`config.mk`:
```
export PLATFORM = asap7
export DESIGN_NAME = exec_step_sequencer
export DESIGN_NICKNAME = d
export VERILOG_FILES = /design/src/rtl/exec_step_sequencer_pkg.sv /design/src/rtl/exec_step_sequencer_button_debouncer.sv /design/src/rtl/exec_step_sequencer.sv
export SDC_FILE = /design/constraint.sdc
export NUM_CORES = 1
export LEC_CHECK = 0
export BUFFER_PORTS_ARGS = -buffer_cell BUFx2_ASAP7_75t_R
export CORE_MARGIN = 0.75
export CORE_UTILIZATION = 50
export CORNER = BC
export DETAILED_ROUTE_END_ITERATION = 10
export PLACE_DENSITY = 0.72
export SYNTH_ARGS = -nofsm -noshare
export SYNTH_HDL_FRONTEND = slang
export SYNTH_SLANG_ARGS = --single-unit
```
`constraint.sdc`:
```
# times in ps, capacitances in fF
create_clock -name CLOCK -period 239 [get_ports CLOCK]
set_input_delay 23.9 -clock CLOCK [delete_from_list [all_inputs] [get_ports CLOCK]]
set_output_delay 23.9 -clock CLOCK [all_outputs]
set_load 2 [all_outputs]
```
`src/rtl/exec_step_sequencer_pkg.sv`:
```
// Shared definitions for the EXEC/STEP execution-control front end.
// State encoding is fixed so the illegal code 2'd3 can be named and recovered from.
package exec_step_sequencer_pkg;

  typedef enum logic [1:0] {
    ST_IDLE = 2'd0,
    ST_RUN  = 2'd1,
    ST_STEP = 2'd2
  } state_t;

  localparam logic [1:0] ST_ILLEGAL = 2'd3;

  // A clock-enable is granted to the core in every non-idle legal state.
  function automatic logic state_enables(input state_t st);
    return (st == ST_RUN) || (st == ST_STEP);
  endfunction

endpackage

```
`src/rtl/exec_step_sequencer_button_debouncer.sv`:
```
// Push-button conditioner: two-flop synchronizer, counted debounce and rising-edge detect.
// LEVEL is the debounced level; RISE is a one-cycle pulse when LEVEL goes 0 -> 1.
module button_debouncer #(
  parameter int DEBOUNCE_CYCLES = 16,
  parameter int DB_W            = 5
) (
  input  logic CLOCK,
  input  logic RESET,
  input  logic BTN,
  output logic LEVEL,
  output logic RISE
);

  logic            sync_p0;
  logic            sync_p1;
  logic            stable;
  logic            stable_d;
  logic [DB_W-1:0] count;

  localparam logic [DB_W-1:0] COUNT_LAST = DB_W'(DEBOUNCE_CYCLES - 1);

  // Stage p0/p1: metastability chain for the asynchronous button.
  always_ff @(posedge CLOCK or posedge RESET) begin
    if (RESET) begin
      sync_p0 <= 1'b0;
      sync_p1 <= 1'b0;
    end else begin
      sync_p0 <= BTN;
      sync_p1 <= sync_p0;
    end
  end

  // Debounce: the level flips only after it has disagreed on DEBOUNCE_CYCLES consecutive edges.
  always_ff @(posedge CLOCK or posedge RESET) begin
    if (RESET) begin
      stable   <= 1'b0;
      stable_d <= 1'b0;
      count    <= '0;
    end else begin
      stable_d <= stable;
      if (sync_p1 != stable) begin
        if (count == COUNT_LAST) begin
          stable <= sync_p1;
          count  <= '0;
        end else begin
          count <= count + DB_W'(1);
        end
      end else begin
        count <= '0;
      end
    end
  end

  assign LEVEL = stable;
  assign RISE  = stable & ~stable_d;

endmodule

```
`src/rtl/exec_step_sequencer.sv`:
```
// RUN/STEP/IDLE sequencer driving the core clock-enable from debounced EXEC/STEP buttons.
// The core may end a free run through HALT; CYCLE_COUNT tallies enabled cycles.
module exec_step_sequencer
  import exec_step_sequencer_pkg::*;
#(
  parameter int DEBOUNCE_CYCLES = 16,
  parameter int DB_W            = 5,
  parameter int CNT_W           = 16
) (
  input  logic             CLOCK,
  input  logic             RESET,
  input  logic             BTN_EXEC,
  input  logic             BTN_STEP,
  input  logic             HALT,
  output logic             EXEC,
  output logic             CLK_EN,
  output logic             RUNNING,
  output logic [CNT_W-1:0] CYCLE_COUNT
);

  logic   exec_level;
  logic   exec_rise;
  logic   step_level;
  logic   step_rise;
  logic   levels_unused;
  state_t state;
  state_t state_next;
  logic   clk_en_next;
  logic   running_next;

  button_debouncer #(
    .DEBOUNCE_CYCLES(DEBOUNCE_CYCLES),
    .DB_W           (DB_W)
  ) u_exec_db (
    .CLOCK(CLOCK),
    .RESET(RESET),
    .BTN  (BTN_EXEC),
    .LEVEL(exec_level),
    .RISE (exec_rise)
  );

  button_debouncer #(
    .DEBOUNCE_CYCLES(DEBOUNCE_CYCLES),
    .DB_W           (DB_W)
  ) u_step_db (
    .CLOCK(CLOCK),
    .RESET(RESET),
    .BTN  (BTN_STEP),
    .LEVEL(step_level),
    .RISE (step_rise)
  );

  // Debounced levels are not needed by the sequencer; only the edges matter.
  assign levels_unused = exec_level ^ step_level;

  assign EXEC = exec_rise;

  always_ff @(posedge CLOCK or posedge RESET) begin
    if (RESET) begin
      state <= ST_IDLE;
    end else begin
      state <= state_next;
    end
  end

  // HALT only blocks entry to RUN; a step is always allowed so the core can move past a halt.
  always_comb begin
    state_next   = state;
    clk_en_next  = 1'b0;
    running_next = 1'b0;
    case (state)
      ST_IDLE: begin
        if (exec_rise && !HALT) begin
          state_next = ST_RUN;
        end else if (step_rise) begin
          state_next = ST_STEP;
        end
      end
      ST_RUN: begin
        running_next = 1'b1;
        if (HALT || exec_rise) begin
          state_next = ST_IDLE;
        end
      end
      ST_STEP: begin
        state_next = ST_IDLE;
      end
      default: begin
        state_next = ST_IDLE;
      end
    endcase
    clk_en_next = state_enables(state);
  end

  // Enables decode straight from the state flops so the core gate sees no combinational glitch.
  assign CLK_EN  = clk_en_next;
  assign RUNNING = running_next;

  always_ff @(posedge CLOCK or posedge RESET) begin
    if (RESET) begin
      CYCLE_COUNT <= '0;
    end else if (CLK_EN) begin
      CYCLE_COUNT <= CYCLE_COUNT + CNT_W'(1);
    end
  end

endmodule

```
Word level (Yosys, flattened, before mapping)
Cells that the tools add are included.

operators by class
  mux-type cells = 9
  reduce and logical (&&, ||, !) cells = 8
  eq/ne operators = 8
  add/subtract/negate cells = 3
  bitwise logic cells = 4

operators by type and width
  operator                                              number
  two-way mux 5 bit                                     4
  adder 16 x 1 -> 16 bit (second input constant)        1
  adder 5 x 1 -> 5 bit (second input constant)          2
  equality test 5 x 4 -> 1 bit (second input constant)  2
  two-way mux 2 bit                                     3
  AND reduction 2 bit                                   3
  case mux 2 bit (2 select lines)                       1
  != test 3 bit (second input constant)                 1
  bitwise AND 1 bit                                     2
  equality test 2 x 1 -> 1 bit (second input constant)  1
  equality test 2 bit (second input constant)           1
  logical NOT 2 bit                                     1
  logical OR 1 bit                                      2
  != test 1 bit                                         2
  != test 2 bit (second input constant)                 1
  inverter 1 bit                                        2
  logical AND 1 bit                                     1
  logical NOT 1 bit                                     1
  two-way mux 1 bit                                     1

storage, ports and cells
  register bits = 36
  output and inout bits = 19
  bits of input ports = 5
  logic and storage cells = 44

Longest topological paths before layout
Gate-level depths: netlist (run 1).

  depth in word-level cells = 5
  gate-level depth with buffers = 5
  mapped depth without buffers = 4

Cells and area by module
From an unflattened synthesis (run 1), not the netlist that was laid out.

unflattened totals
  cell total of the unflattened synthesis = 140
  area, all modules = 23.459 µm²

by module, submodules not included
  module               cells each  area an instance (µm²)  instances  seq. area each (µm²)
  exec_step_sequencer  82          13.020                  1          6.823
  button_debouncer     29          5.220                   2          3.412

Worst setup path before layout (run 1)
No wires, ideal clock.

  kind = register to register
  start = register state[0]
  end = register CYCLE_COUNT[8]
  setup time = 14.7 ps
  setup slack = 60.4 ps
  required time = 224.3 ps
  arrival = 163.9 ps
  clock period less this slack = 178.6 ps
  path buffers = 1
  cell stages (with the launch flop) = 6
  path through = DFFASRHQNx1 -> XNOR2x1 -> OR4x1 -> BUFx6f -> OR3x1 -> XNOR2x2

between the ends
  longest elaborated chain between the ends = 2
  elaborated cells between the ends (all ways) = 3
  classes of those cells = eq/ne (2); reduce/logical (1)

ends and longest elaborated chain
  item                                                                 line                           source
  from (decl)                                                          exec_step_sequencer.sv:26      state_t state;
  from (signal assigned)                                               exec_step_sequencer.sv:62      state <= state_next;
  equality test 2 x 1 -> 1 bit or equality test 2 bit (tied branches)  exec_step_sequencer_pkg.sv:15  return (st == ST_RUN) || (st == ST_STEP);
  logical OR 1 bit *                                                   exec_step_sequencer_pkg.sv:15
  to (signal assigned)                                                 exec_step_sequencer.sv:103     CYCLE_COUNT <= CYCLE_COUNT + CNT_W'(1);
  to (decl)                                                            exec_step_sequencer.sv:18      output logic [CNT_W-1:0] CYCLE_COUNT

Every way passes the cells marked *; elsewhere a longest branch is shown, timed or not.
A chain may end at the register's enable or synchronous reset.

Final worst setup path (run 1)
  start = register state[0]
  end = register CYCLE_COUNT[14]

The elaborated chain is that of the path after synthesis.

==> impl_table.tex, run 1 <==
\begin{tabular}{lr}
\hline
Metric & Value \\
\hline
\multicolumn{2}{l}{\textbf{Place}} \\
\quad Routability Congestion & 0.5593 \\
\quad Placement Cell Area & 27.50 um\^{}2 \\
\quad Number of placed instances with taps included & 240 \\
\quad I/O Buffers & 23 \\
\quad HPWL reported at the end of detailed placement & 243.6 um \\
\quad Worst slack, placed & 46.77 ps \\
\multicolumn{2}{l}{\textbf{Power and ir drop}} \\
\quad Part of the total power dissipated in the clock network & 43.8\% \\
\quad Combinational cell fraction of total power & 8.8\% \\
\quad Power Dens Cells & 10750 mW/mm\^{}2 \\
\quad Post-route total power & 307.3 uW \\
\quad Maximum VDD drop & 2.013 mV \\
\quad Internal Power & 216.9 uW \\
\quad Total leakage power & 12.49 nW \\
\quad Proportion of power drawn by flip-flops and latches & 47.3\% \\
\quad Switching power & 90.46 uW \\
\quad Switching portion of total power & 29.43\% \\
\multicolumn{2}{l}{\textbf{Worst setup path}} \\
\quad Top fanout value on the critical path & 10 \\
\quad Worst Path Class, Setup & register to register \\
\quad Capture instance of the worst register-to-register path & CYCLE\_COUNT[14] \\
\quad Worst setup slack for register-to-register paths & 42 ps \\
\quad Data required time of the worst path & 263 ps \\
\quad R2R Path Start & state[0] \\
\quad Reg2Reg Depth & 4 \\
\quad Kind of start point of the critical path & register \\
\quad Critical path data arrival time & 221 ps \\
\quad Nature of the critical path endpoint & register \\
\multicolumn{2}{l}{\textbf{Synth}} \\
\quad Post-Syn Area per Cell & 0.1713 um\^{}2 \\
\quad Ys Warns & 1 \\
\quad Post-synthesis register bit count & 36 \\
\quad Main area contributors after synthesis & DFFASRHQNx1\_ASAP7\_75t\_R 59\%, XNOR2x2\_ASAP7\_75t\_R 6.3\%, INVx1\_ASAP7\_75t\_R 5.0\% \\
\quad Sequential share of the synthesized area & 59.47\% \\
\quad Leading area contributor after synthesis & DFFASRHQNx1\_ASAP7\_75t\_R \\
\quad Yosys cell types & 18 \\
\quad Top-area cell type share of the netlist area & 59.47\% \\
\quad Cell count after synthesis & 134 \\
\quad Post-synth design cell area & 22.95 um\^{}2 \\
\multicolumn{2}{l}{\textbf{Floorplan}} \\
\quad \# rows & 24 \\
\quad Die H & 8.274 um \\
\quad Die width & 8.274 um \\
\quad Die area & 68.46 um\^{}2 \\
\quad Starting density of the core & 52.47\% \\
\quad IO Count & 24 \\
\quad Total core area & 43.74 um\^{}2 \\
\multicolumn{2}{l}{\textbf{Layout}} \\
\quad Nets@finish & 209 \\
\quad Share of post-route cells with drive strength above 1 & 29.41\% \\
\quad Layout overhead on the synthesized area & 24.52\% \\
\quad Total non-filler cell area in the finished layout & 28.58 um\^{}2 \\
\quad Total inserted antenna cells & 0 \\
\quad Final Non-Filler Cells & 252 \\
\multicolumn{2}{l}{\textbf{Routing}} \\
\quad First-pass DRT Iterations & 3 \\
\quad Via total after detailed routing & 1321 \\
\quad Initial detailed-routing violation count & 23 \\
\quad Antenna viol nets, final & 0 \\
\quad Average wire per standard cell & 1.262 um \\
\quad Total wirelength of the detailed-routed design & 318 um \\
\quad DRC violation count after routing & 0 \\
\quad Via density & 5.242 \\
\multicolumn{2}{l}{\textbf{GRT}} \\
\quad Vias in the first global route & 1322 \\
\quad Total overflow reported by the global router & 0 \\
\quad Global Route Usage Sum & 6.814\% \\
\quad Maximum number of pins on one net before global-route repair & 37 \\
\quad First-pass GRT wire length & 574 um \\
\multicolumn{2}{l}{\textbf{STA}} \\
\quad Unrepaired setup endpoints after global routing & false \\
\quad Max Clk Rate & 5073 MHz \\
\quad Total Neg Setup Slack & 0 ps \\
\quad Period utilisation layout & 82.48\% \\
\quad Max-slew violation count & 0 \\
\quad Transition time of the tightest slew-check pin & 87.24 ps \\
\quad Worst slew margin & 72.74\% \\
\quad Hold violation total from the final report & 0 \\
\quad Crit path time final & 197.1 ps \\
\quad Maximum clock skew at final layout & 3.478 ps \\
\quad Count of final setup violators & 0 \\
\quad Min setup slack post-route & 41.88 ps \\
\multicolumn{2}{l}{\textbf{Clock network}} \\
\quad Count of cells resized by post-cts repair & 0 \\
\quad Post-CTS clock slew at the launch and capture registers of the worst setup and hold paths & 23 ps \\
\quad TritonCTS clock tree & built \\
\quad \# H-tree levels & 2 \\
\quad Clk Latency, worst-skew pair & 38 ps \\
\quad Max Root-Sink Buffers & 2 \\
\quad Root cell of the clock tree & BUFx2\_ASAP7\_75t\_R \\
\quad Clock buffers created by TritonCTS & 5 \\
\quad Sink count of the clock tree & 36 \\
\multicolumn{2}{l}{\textbf{Outcome}} \\
\quad Status & completed \\
\multicolumn{2}{l}{\textbf{Worst hold path}} \\
\quad Class of the tightest hold or removal check & primary input to async pin \\
\multicolumn{2}{l}{\textbf{Run}} \\
\quad Count of maximum capacitance violations & 0 \\
\hline
\end{tabular}
[worst max path at each step]
stage	from	end	slack, ps	depth (start not counted)
finish	state[0]	CYCLE_COUNT[14]	42	4
global route	state[0]	CYCLE_COUNT[15]	37	4
CTS	state[0]	CYCLE_COUNT[14]	42	4
detailed placement	state[0]	CYCLE_COUNT[8]	47	4
global placement	state[0]	CYCLE_COUNT[8]	48	4
floorplan	state[0]	CYCLE_COUNT[8]	60	5
[power by group through the flow]
stage,Sequential (mW),Combinational (mW),Clock (mW)
after CTS,0.145,0.0271,0.138
after global routing,0.146,0.0291,0.145
final,0.145,0.0272,0.135
after global placement,0.150,0.0249,0
after floorplan,0.149,0.0211,0
after detailed placement,0.150,0.0253,0
[per-stage QoR]
step / utilization [%] / hold WS, ps
6_report: 65.33 / 6.021
5_1_grt: 65.33 / 3.549
4_1_cts: 65.33 / 4.980
3_5_place_dp: 62.87 / 25.06
3_3_place_gp: 62.87 / 24.96
2_1_floorplan: - / 13.93
[worst max-delay path, stage by stage, from the launching register on]
cell,delay (ps)
DFFASRHQNx1_ASAP7_75t_R,56
XNOR2x1_ASAP7_75t_R,27
OR4x1_ASAP7_75t_R,51
OR4x1_ASAP7_75t_R,36
XNOR2x1_ASAP7_75t_R,10
[layout make-up]
class                      count  area (um^2)
fill                         244        15.16
sequential                    36        13.65
multi-input combinational     70        7.975
timing repair buffer          29        2.129
tie                           36        1.575
tap                           48        1.400
inverter                      26        1.137
clock buffer                   7       0.7144
[layer usage]
| metal | routed length (um) | track usage (%) | up-vias | part of all wire, % |
|---|---|---|---|---|
| M1 | - | - | 513 | - |
| M2 | 119 | 14.12 | 731 | 37 |
| M3 | 157 | 12.67 | 57 | 49 |
| M4 | 23 | 3.014 | 20 | 7.2 |
| M5 | 18 | 3.951 | 0 | 5.7 |
| M6 | 0 | 0 | 0 | 0 |
| M7 | 0 | 0 | - | 0 |
[layout by cell type, fill, tap and decap left out]
cell,Yosys,routed
DFFASRHQNx1_ASAP7_75t_R,36,36
TIEHIx1_ASAP7_75t_R,1,36
BUFx2_ASAP7_75t_R,0,33
INVx1_ASAP7_75t_R,26,26
OR4x1_ASAP7_75t_R,10,10
AND2x2_ASAP7_75t_R,9,9
XNOR2x2_ASAP7_75t_R,9,9
AND3x1_ASAP7_75t_R,7,7
XNOR2x1_ASAP7_75t_R,6,6
OR3x1_ASAP7_75t_R,6,6
NOR2x1_ASAP7_75t_R,6,6
OAI21x1_ASAP7_75t_R,4,4
XOR2x2_ASAP7_75t_R,4,4
NAND2x1_ASAP7_75t_R,3,3
OR3x2_ASAP7_75t_R,2,2
AOI21x1_ASAP7_75t_R,2,2
BUFx8_ASAP7_75t_R,0,2
AO21x1_ASAP7_75t_R,1,1
AND5x1_ASAP7_75t_R,1,1
BUFx3_ASAP7_75t_R,0,1
[synth_stat cells (all sizes together)]
cell,number
AND2,9
OAI21,4
NAND2,3
TIEHI,1
AO21,1
XNOR2,15
AND3,7
DFFASRHQN,36
INV,26
OR4,10
OR3,8
XOR2,4
BUF,1
AND5,1
AOI21,2
NOR2,6
[state kept, by name, indices dropped and copies added, names as in the netlist, 2 cells and up]
name / cells
u_step_db.count: 5
u_exec_db.count: 5
CYCLE_COUNT: 16
state: 2
[what timing repair did]
action,4_1_cts,5_1_grt
hold endpoints to repair,3,0
hold buffers,5,0
setup endpoints to repair,0,0
setup buffers,0,0
[kinds of logic after synthesis]
family / after synthesis / share of synthesized area, %
AND/OR/NAND/NOR: 44 / 17.66
flip-flops: 36 / 59.47
AO/OA/AOI/OAI: 7 / 3.431
buffers and inverters: 27 / 5.591
XOR/XNOR: 19 / 13.66
other: 1 / 0.1906
Note: power is estimated with default switching activity, not from simulation.
==> run 2: changes to the inputs <==
Clock period 239 ps to 200 ps, I/O delays scaled along.
==> run 2 against run 1 <==
Against the previous run:
- die area stayed put
- combinational power grew 22%
- clock-buffer cell count up 1
- non-clock buffer count grew 4
- first-iteration DRC count fell by 61%
- global-route usage is 0.21 points higher
- final cell count increased by 2.0%
- final area up 1.4%
- routed wire length increased by 4.4%
- setup slack worse by 31 ps
- clock skew shrank 0.11 ps
- largest cell class unchanged
==> impl_table.tex, run 2 (synthesized netlist as in run 1, its figures left out) <==
\begin{tabular}{lr}
\hline
Metric & Value \\
\hline
\multicolumn{2}{l}{\textbf{Layout}} \\
\quad Largest registers ranked by flip-flop count & CYCLE\_COUNT x16, u\_exec\_db.count x5, u\_step\_db.count x5 \\
\quad Total non-filler cell area in the finished layout & 28.97 um\^{}2 \\
\quad Most flop-heavy register & CYCLE\_COUNT \\
\quad Total inserted antenna cells & 0 \\
\quad Share of post-route cells with drive strength above 1 & 31.58\% \\
\quad Nets@finish & 213 \\
\quad Number of flip-flops in the largest register & 16 \\
\quad Most frequent cells in the layout & 36 x DFFASRHQNx1\_ASAP7\_75t\_R, 36 x TIEHIx1\_ASAP7\_75t\_R, 35 x BUFx2\_ASAP7\_75t\_R \\
\quad Utilization after layout & 66.23\% \\
\quad Layout overhead on the synthesized area & 26.24\% \\
\multicolumn{2}{l}{\textbf{STA}} \\
\quad Unrepaired setup endpoints after global routing & false \\
\quad Total Neg Setup Slack & 0 ps \\
\quad Worst slew margin & 70.02\% \\
\quad Period utilisation layout & 94.41\% \\
\quad Crit path time final & 188.8 ps \\
\quad Hold violation total from the final report & 0 \\
\quad Count of final setup violators & 0 \\
\quad Min Hold Slack & 0.3975 ps \\
\quad Max Clk Rate & 5296 MHz \\
\quad Max-slew violation count & 0 \\
\quad Transition time of the tightest slew-check pin & 95.93 ps \\
\quad Maximum clock skew at final layout & 3.364 ps \\
\multicolumn{2}{l}{\textbf{Worst setup path}} \\
\quad Worst-path cell chain & XNOR2x1, OR4x2, OR3x1, XNOR2x2 \\
\quad R2R Path Start & state[1] \\
\quad Max stage delay cell, worst path & DFFASRHQNx1\_ASAP7\_75t\_R \\
\quad Critical path data arrival time & 213 ps \\
\quad Reg2Reg Depth & 4 \\
\quad Worst Path Class, Setup & register to register \\
\quad Capture instance of the worst register-to-register path & CYCLE\_COUNT[8] \\
\quad Nature of the critical path endpoint & register \\
\quad Kind of start point of the critical path & register \\
\quad Crit-path max cell delay & 54 ps \\
\quad Data required time of the worst path & 224 ps \\
\quad Worst setup slack for register-to-register paths & 11 ps \\
\quad Top fanout value on the critical path & 10 \\
\multicolumn{2}{l}{\textbf{Worst hold path}} \\
\quad Class of the tightest hold or removal check & primary input to async pin \\
\multicolumn{2}{l}{\textbf{Floorplan}} \\
\quad Die width & 8.274 um \\
\quad Die area & 68.46 um\^{}2 \\
\quad Total core area & 43.74 um\^{}2 \\
\quad Die H & 8.274 um \\
\quad Starting density of the core & 52.47\% \\
\quad \# rows & 24 \\
\quad IO Count & 24 \\
\multicolumn{2}{l}{\textbf{Run}} \\
\quad Count of maximum capacitance violations & 0 \\
\multicolumn{2}{l}{\textbf{Power and ir drop}} \\
\quad Combinational cell fraction of total power & 9.2\% \\
\quad Switching power & 109.5 uW \\
\quad Total leakage power & 13.16 nW \\
\quad Post-route total power & 359.3 uW \\
\quad Internal Power & 249.8 uW \\
\quad Switching portion of total power & 30.47\% \\
\quad Power Dens Cells & 12400 mW/mm\^{}2 \\
\quad Proportion of power drawn by flip-flops and latches & 48.4\% \\
\quad Part of the total power dissipated in the clock network & 42.4\% \\
\quad Maximum VDD drop & 2.690 mV \\
\multicolumn{2}{l}{\textbf{GRT}} \\
\quad Total overflow reported by the global router & 0 \\
\quad Vias in the first global route & 1388 \\
\quad Maximum number of pins on one net before global-route repair & 23 \\
\quad Global Route Usage Sum & 7.029\% \\
\quad First-pass GRT wire length & 603 um \\
\multicolumn{2}{l}{\textbf{Place}} \\
\quad I/O Buffers & 23 \\
\quad HPWL reported at the end of detailed placement & 260.3 um \\
\quad Placement Cell Area & 27.91 um\^{}2 \\
\quad Routability Congestion & 0.5592 \\
\multicolumn{2}{l}{\textbf{Clock network}} \\
\quad Setup Buffers After CTS & 0 \\
\quad \# H-tree levels & 2 \\
\quad Max Root-Sink Buffers & 2 \\
\quad Clock buffers created by TritonCTS & 5 \\
\quad Post-CTS clock slew at the launch and capture registers of the worst setup and hold paths & 23 ps \\
\quad Clk Latency, worst-skew pair & 38 ps \\
\quad TritonCTS clock tree & built \\
\quad Sink count of the clock tree & 36 \\
\quad Root cell of the clock tree & BUFx2\_ASAP7\_75t\_R \\
\multicolumn{2}{l}{\textbf{Routing}} \\
\quad M2 Wirelength & 123 um \\
\quad Initial detailed-routing violation count & 9 \\
\quad Antenna viol nets, final & 0 \\
\quad First-pass DRT Iterations & 2 \\
\quad Wire length on M4 & 20 um \\
\quad Routed M3 length & 172 um \\
\quad Via density & 5.233 \\
\quad Via total after detailed routing & 1345 \\
\quad Total wirelength of the detailed-routed design & 332 um \\
\quad DRC violation count after routing & 0 \\
\quad Average wire per standard cell & 1.292 um \\
\multicolumn{2}{l}{\textbf{Outcome}} \\
\quad Status & completed \\
\hline
\end{tabular}
run 2: cell types whose count changed in the layout (fill, tap and decap cells not counted):
| cell | before | now |
|---|---|---|
| BUFx2_ASAP7_75t_R | 33 | 35 |
| BUFx3_ASAP7_75t_R | 1 | 4 |
| BUFx6f_ASAP7_75t_R | 0 | 1 |
| BUFx8_ASAP7_75t_R | 2 | 1 |
| OR4x1_ASAP7_75t_R | 10 | 9 |
| OR4x2_ASAP7_75t_R | 0 | 1 |
run 2: metrics by stage:
step,instances,setup slack [ps]
2_1_floorplan,169,21.43
3_3_place_gp,244,11.15
3_5_place_dp,244,8.632
4_1_cts,257,4.654
5_1_grt,257,7.179
6_report,257,11.18
run 2: layout make-up:
cell class	count	area, um^2
clock buffers	8	0.6853
fillers	226	14.77
inverters	26	1.137
multi-input cells	70	7.990
flip-flops and latches	36	13.65
well taps	48	1.400
tie cells	36	1.575
repair buffers	33	2.537
run 2: worst max path at each step:
| stage | end | cells after the start | startpoint | slack [ps] |
|---|---|---|---|---|
| detailed placement | CYCLE_COUNT[8] | 4 | state[1] | 9 |
| finish | CYCLE_COUNT[8] | 4 | state[1] | 11 |
| global placement | CYCLE_COUNT[8] | 4 | state[1] | 11 |
| CTS | CYCLE_COUNT[8] | 4 | state[1] | 5 |
| global route | CYCLE_COUNT[8] | 4 | state[1] | 7 |
| floorplan | CYCLE_COUNT[8] | 5 | state[0] | 21 |
run 2: metal layers:
metal,up-vias,global-route usage (%),part of all wire (%)
M1,520,-,-
M2,757,14.64,37
M3,49,13.89,52
M4,19,3.198,6.0
M5,0,2.720,4.8
M6,0,0,0
M7,-,0,0
run 2: worst max-delay path: cells and delay by family, from the launching register on:
kind             cells  cell delay, ps
flip-flops           1              54
XOR/XNOR             2              47
AND/OR/NAND/NOR      2              73
run 2: power by group through the flow:
stage	logic [mW]	clock network, mW	registers, mW
6_report	0.0331	0.152	0.174
3_5_place_dp	0.0309	0	0.179
5_1_grt	0.0354	0.163	0.174
3_3_place_gp	0.0304	0	0.179
2_1_floorplan	0.0252	0	0.178
4_1_cts	0.0330	0.155	0.174
run 2: repair_timing:
| item | in CTS | in global routing |
|---|---|---|
| endpoints found under the hold margin | 3 | 0 |
| hold buffers | 5 | 0 |
| endpoints found under the setup margin | 0 | 1 |
| resized for setup | 0 | 1 |
==> run 3: changes to the inputs <==
Settings changed: CAP_MARGIN set to 20, CELL_PAD_IN_SITES_DETAIL_PLACEMENT set to 1, CELL_PAD_IN_SITES_GLOBAL_PLACEMENT set to 1, CORE_UTILIZATION 50 to 47, PLACE_DENSITY 0.72 to not set, PLACE_DENSITY_LB_ADDON set to 0.1.
==> run 3 against run 2 <==
Against the previous run:
- setup slack worse by 2.5 ps
- sequential cell count unchanged
- sequential power about the same
- utilization down 4.3 points
- fmax down 1.3%
- clock skew down 0.076 ps
- global-route usage up 0.28 points
- clock-buffer cell count unchanged
- total power up 1.1%
- clock power up 3%
- final cell count up 1.6%
==> impl_table.tex, run 3 (synthesized netlist as in run 1, its figures left out) <==
\begin{tabular}{lr}
\hline
Metric & Value \\
\hline
\multicolumn{2}{l}{\textbf{Worst hold path}} \\
\quad Count of cells along the worst hold path & 3 \\
\quad Class of the tightest hold or removal check & primary input to register \\
\quad Worst min-delay path startpoint & BTN\_EXEC \\
\quad Worst hold endpoint & u\_exec\_db.sync\_p0 \\
\multicolumn{2}{l}{\textbf{Worst setup path}} \\
\quad Reg2Reg Depth & 4 \\
\quad Max stage delay cell, worst path & DFFASRHQNx1\_ASAP7\_75t\_R \\
\quad Data required time of the worst path & 224 ps \\
\quad Critical path data arrival time & 216 ps \\
\quad Kind of start point of the critical path & register \\
\quad Worst-path cell chain & OR4x1, OR4x1, OR4x1, XNOR2x1 \\
\quad R2R Path Start & CYCLE\_COUNT[2] \\
\quad Crit-path max cell delay & 50 ps \\
\quad Worst setup slack for register-to-register paths & 9 ps \\
\quad Top fanout value on the critical path & 10 \\
\quad Most frequent cell on the critical path & OR4x1\_ASAP7\_75t\_R \\
\quad Capture instance of the worst register-to-register path & CYCLE\_COUNT[15] \\
\quad Worst Path Class, Setup & register to register \\
\quad Nature of the critical path endpoint & register \\
\multicolumn{2}{l}{\textbf{Routing}} \\
\quad Average wire per standard cell & 1.452 um \\
\quad Antenna viol nets, final & 0 \\
\quad Via density & 5.490 \\
\quad Wire length on M4 & 24 um \\
\quad DRC violation count after routing & 0 \\
\quad Total wirelength of the detailed-routed design & 379 um \\
\quad M2 Wirelength & 136 um \\
\quad Initial detailed-routing violation count & 33 \\
\quad First-pass DRT Iterations & 3 \\
\quad Via total after detailed routing & 1433 \\
\quad Routed M3 length & 202 um \\
\multicolumn{2}{l}{\textbf{Clock network}} \\
\quad Sink count of the clock tree & 36 \\
\quad Root cell of the clock tree & BUFx2\_ASAP7\_75t\_R \\
\quad Count of cells resized by post-cts repair & 0 \\
\quad Clock buffers created by TritonCTS & 5 \\
\quad Max Root-Sink Buffers & 2 \\
\quad Number of hold buffers added after CTS & 5 \\
\quad Post-CTS clock slew at the launch and capture registers of the worst setup and hold paths & 24 ps \\
\quad Clk Latency, worst-skew pair & 38 ps \\
\quad TritonCTS clock tree & built \\
\quad \# H-tree levels & 2 \\
\quad Setup Buffers After CTS & 0 \\
\multicolumn{2}{l}{\textbf{Layout}} \\
\quad Number of flip-flops in the largest register & 16 \\
\quad Total inserted antenna cells & 0 \\
\quad Area of combinational cells with multiple inputs & 7.975 um\^{}2 \\
\quad FF+latch area & 13.65 um\^{}2 \\
\quad Most frequent cells in the layout & 36 x DFFASRHQNx1\_ASAP7\_75t\_R, 36 x TIEHIx1\_ASAP7\_75t\_R, 36 x BUFx2\_ASAP7\_75t\_R \\
\quad Utilization after layout & 61.92\% \\
\quad Layout overhead on the synthesized area & 26.87\% \\
\quad Share of post-route cells with drive strength above 1 & 31.75\% \\
\quad Filler Cells Inserted & 347 \\
\quad Total non-filler cell area in the finished layout & 29.12 um\^{}2 \\
\quad Nets@finish & 215 \\
\quad Final Non-Filler Cells & 261 \\
\quad Most flop-heavy register & CYCLE\_COUNT \\
\quad Largest registers ranked by flip-flop count & CYCLE\_COUNT x16, u\_exec\_db.count x5, u\_step\_db.count x5 \\
\multicolumn{2}{l}{\textbf{Floorplan}} \\
\quad IO Count & 24 \\
\quad Die width & 8.487 um \\
\quad \# rows & 25 \\
\quad Starting density of the core & 48.81\% \\
\quad Die H & 8.487 um \\
\quad Die area & 72.03 um\^{}2 \\
\quad Total core area & 47.02 um\^{}2 \\
\multicolumn{2}{l}{\textbf{Place}} \\
\quad HPWL reported at the end of detailed placement & 286.4 um \\
\quad Worst slack, placed & 12.33 ps \\
\quad Routability Congestion & 0.5652 \\
\quad Number of placed instances with taps included & 247 \\
\quad Placement Cell Area & 27.99 um\^{}2 \\
\quad I/O Buffers & 23 \\
\multicolumn{2}{l}{\textbf{STA}} \\
\quad Transition time of the tightest slew-check pin & 79.19 ps \\
\quad Maximum clock skew at final layout & 3.287 ps \\
\quad Max Clk Rate & 5227 MHz \\
\quad Period utilisation layout & 95.65\% \\
\quad Worst slew margin & 75.25\% \\
\quad Max-slew violation count & 0 \\
\quad Crit path time final & 191.3 ps \\
\quad Min Hold Slack & 3.351 ps \\
\quad Unrepaired setup endpoints after global routing & false \\
\quad Total Neg Setup Slack & 0 ps \\
\quad Min setup slack post-route & 8.695 ps \\
\quad Count of final setup violators & 0 \\
\quad Hold violation total from the final report & 0 \\
\multicolumn{2}{l}{\textbf{Outcome}} \\
\quad Status & completed \\
\multicolumn{2}{l}{\textbf{Power and ir drop}} \\
\quad Maximum VDD drop & 2.950 mV \\
\quad Power Dens Cells & 12470 mW/mm\^{}2 \\
\quad Post-route total power & 363.1 uW \\
\quad Total leakage power & 13.25 nW \\
\quad Internal Power & 249.8 uW \\
\quad Combinational cell fraction of total power & 9.2\% \\
\quad Part of the total power dissipated in the clock network & 43.0\% \\
\quad Switching portion of total power & 31.22\% \\
\quad Switching power & 113.4 uW \\
\quad Proportion of power drawn by flip-flops and latches & 47.8\% \\
\multicolumn{2}{l}{\textbf{GRT}} \\
\quad Vias in the first global route & 1444 \\
\quad Maximum number of pins on one net before global-route repair & 37 \\
\quad Global Route Usage Sum & 7.313\% \\
\quad First-pass GRT wire length & 641 um \\
\quad Total overflow reported by the global router & 0 \\
\multicolumn{2}{l}{\textbf{Run}} \\
\quad Count of maximum capacitance violations & 0 \\
\hline
\end{tabular}
-- run 3: cell count changes in the layout (fill, tap and decap cells not counted), sizes merged --
cell	change
BUF	+2
-- run 3: metal layers --
metal / vias up / GRT usage, % / share of wire (%)
M2: 837 / 14.01 / 36
M1: 523 / - / -
M3: 53 / 15.96 / 53
M7: - / 0 / 0
M6: 0 / 0 / 0
M5: 0 / 2.882 / 4.2
M4: 20 / 2.745 / 6.3
-- run 3: worst max path at each step --
stage | startpoint | to | slack (ps) | depth (start not counted)
after CTS | state[0] | CYCLE_COUNT[8] | 9 | 4
after global placement | state[0] | CYCLE_COUNT[8] | 16 | 4
after global routing | state[0] | CYCLE_COUNT[8] | 3 | 4
final | CYCLE_COUNT[2] | CYCLE_COUNT[15] | 9 | 4
after floorplan | state[0] | CYCLE_COUNT[8] | 21 | 5
after detailed placement | state[0] | CYCLE_COUNT[8] | 12 | 4
-- run 3: final cells by class --
class	instances	share of cell area, %
Inverter	26	3.906
Clock buffer	8	2.354
Tap cell	50	5.008
Tie cell	36	5.408
Sequential cell	36	46.87
Multi-Input combinational cell	70	27.39
Timing Repair Buffer	35	9.064
-- run 3: worst max-delay path: cells and delay by family (launching register included) --
kind                      cells  cell delay (ps)
and+or+nand+nor               3              115
xor gates and xnor gates      1               10
DFF                           1               50
-- run 3: power by group through the flow --
stage	Clock, mW	Sequential [mW]	Combinational (mW)
floorplan	0	0.178	0.0252
global placement	0	0.179	0.0301
detailed placement	0	0.179	0.0306
CTS	0.158	0.174	0.0327
global route	0.166	0.174	0.0357
finish	0.156	0.174	0.0333
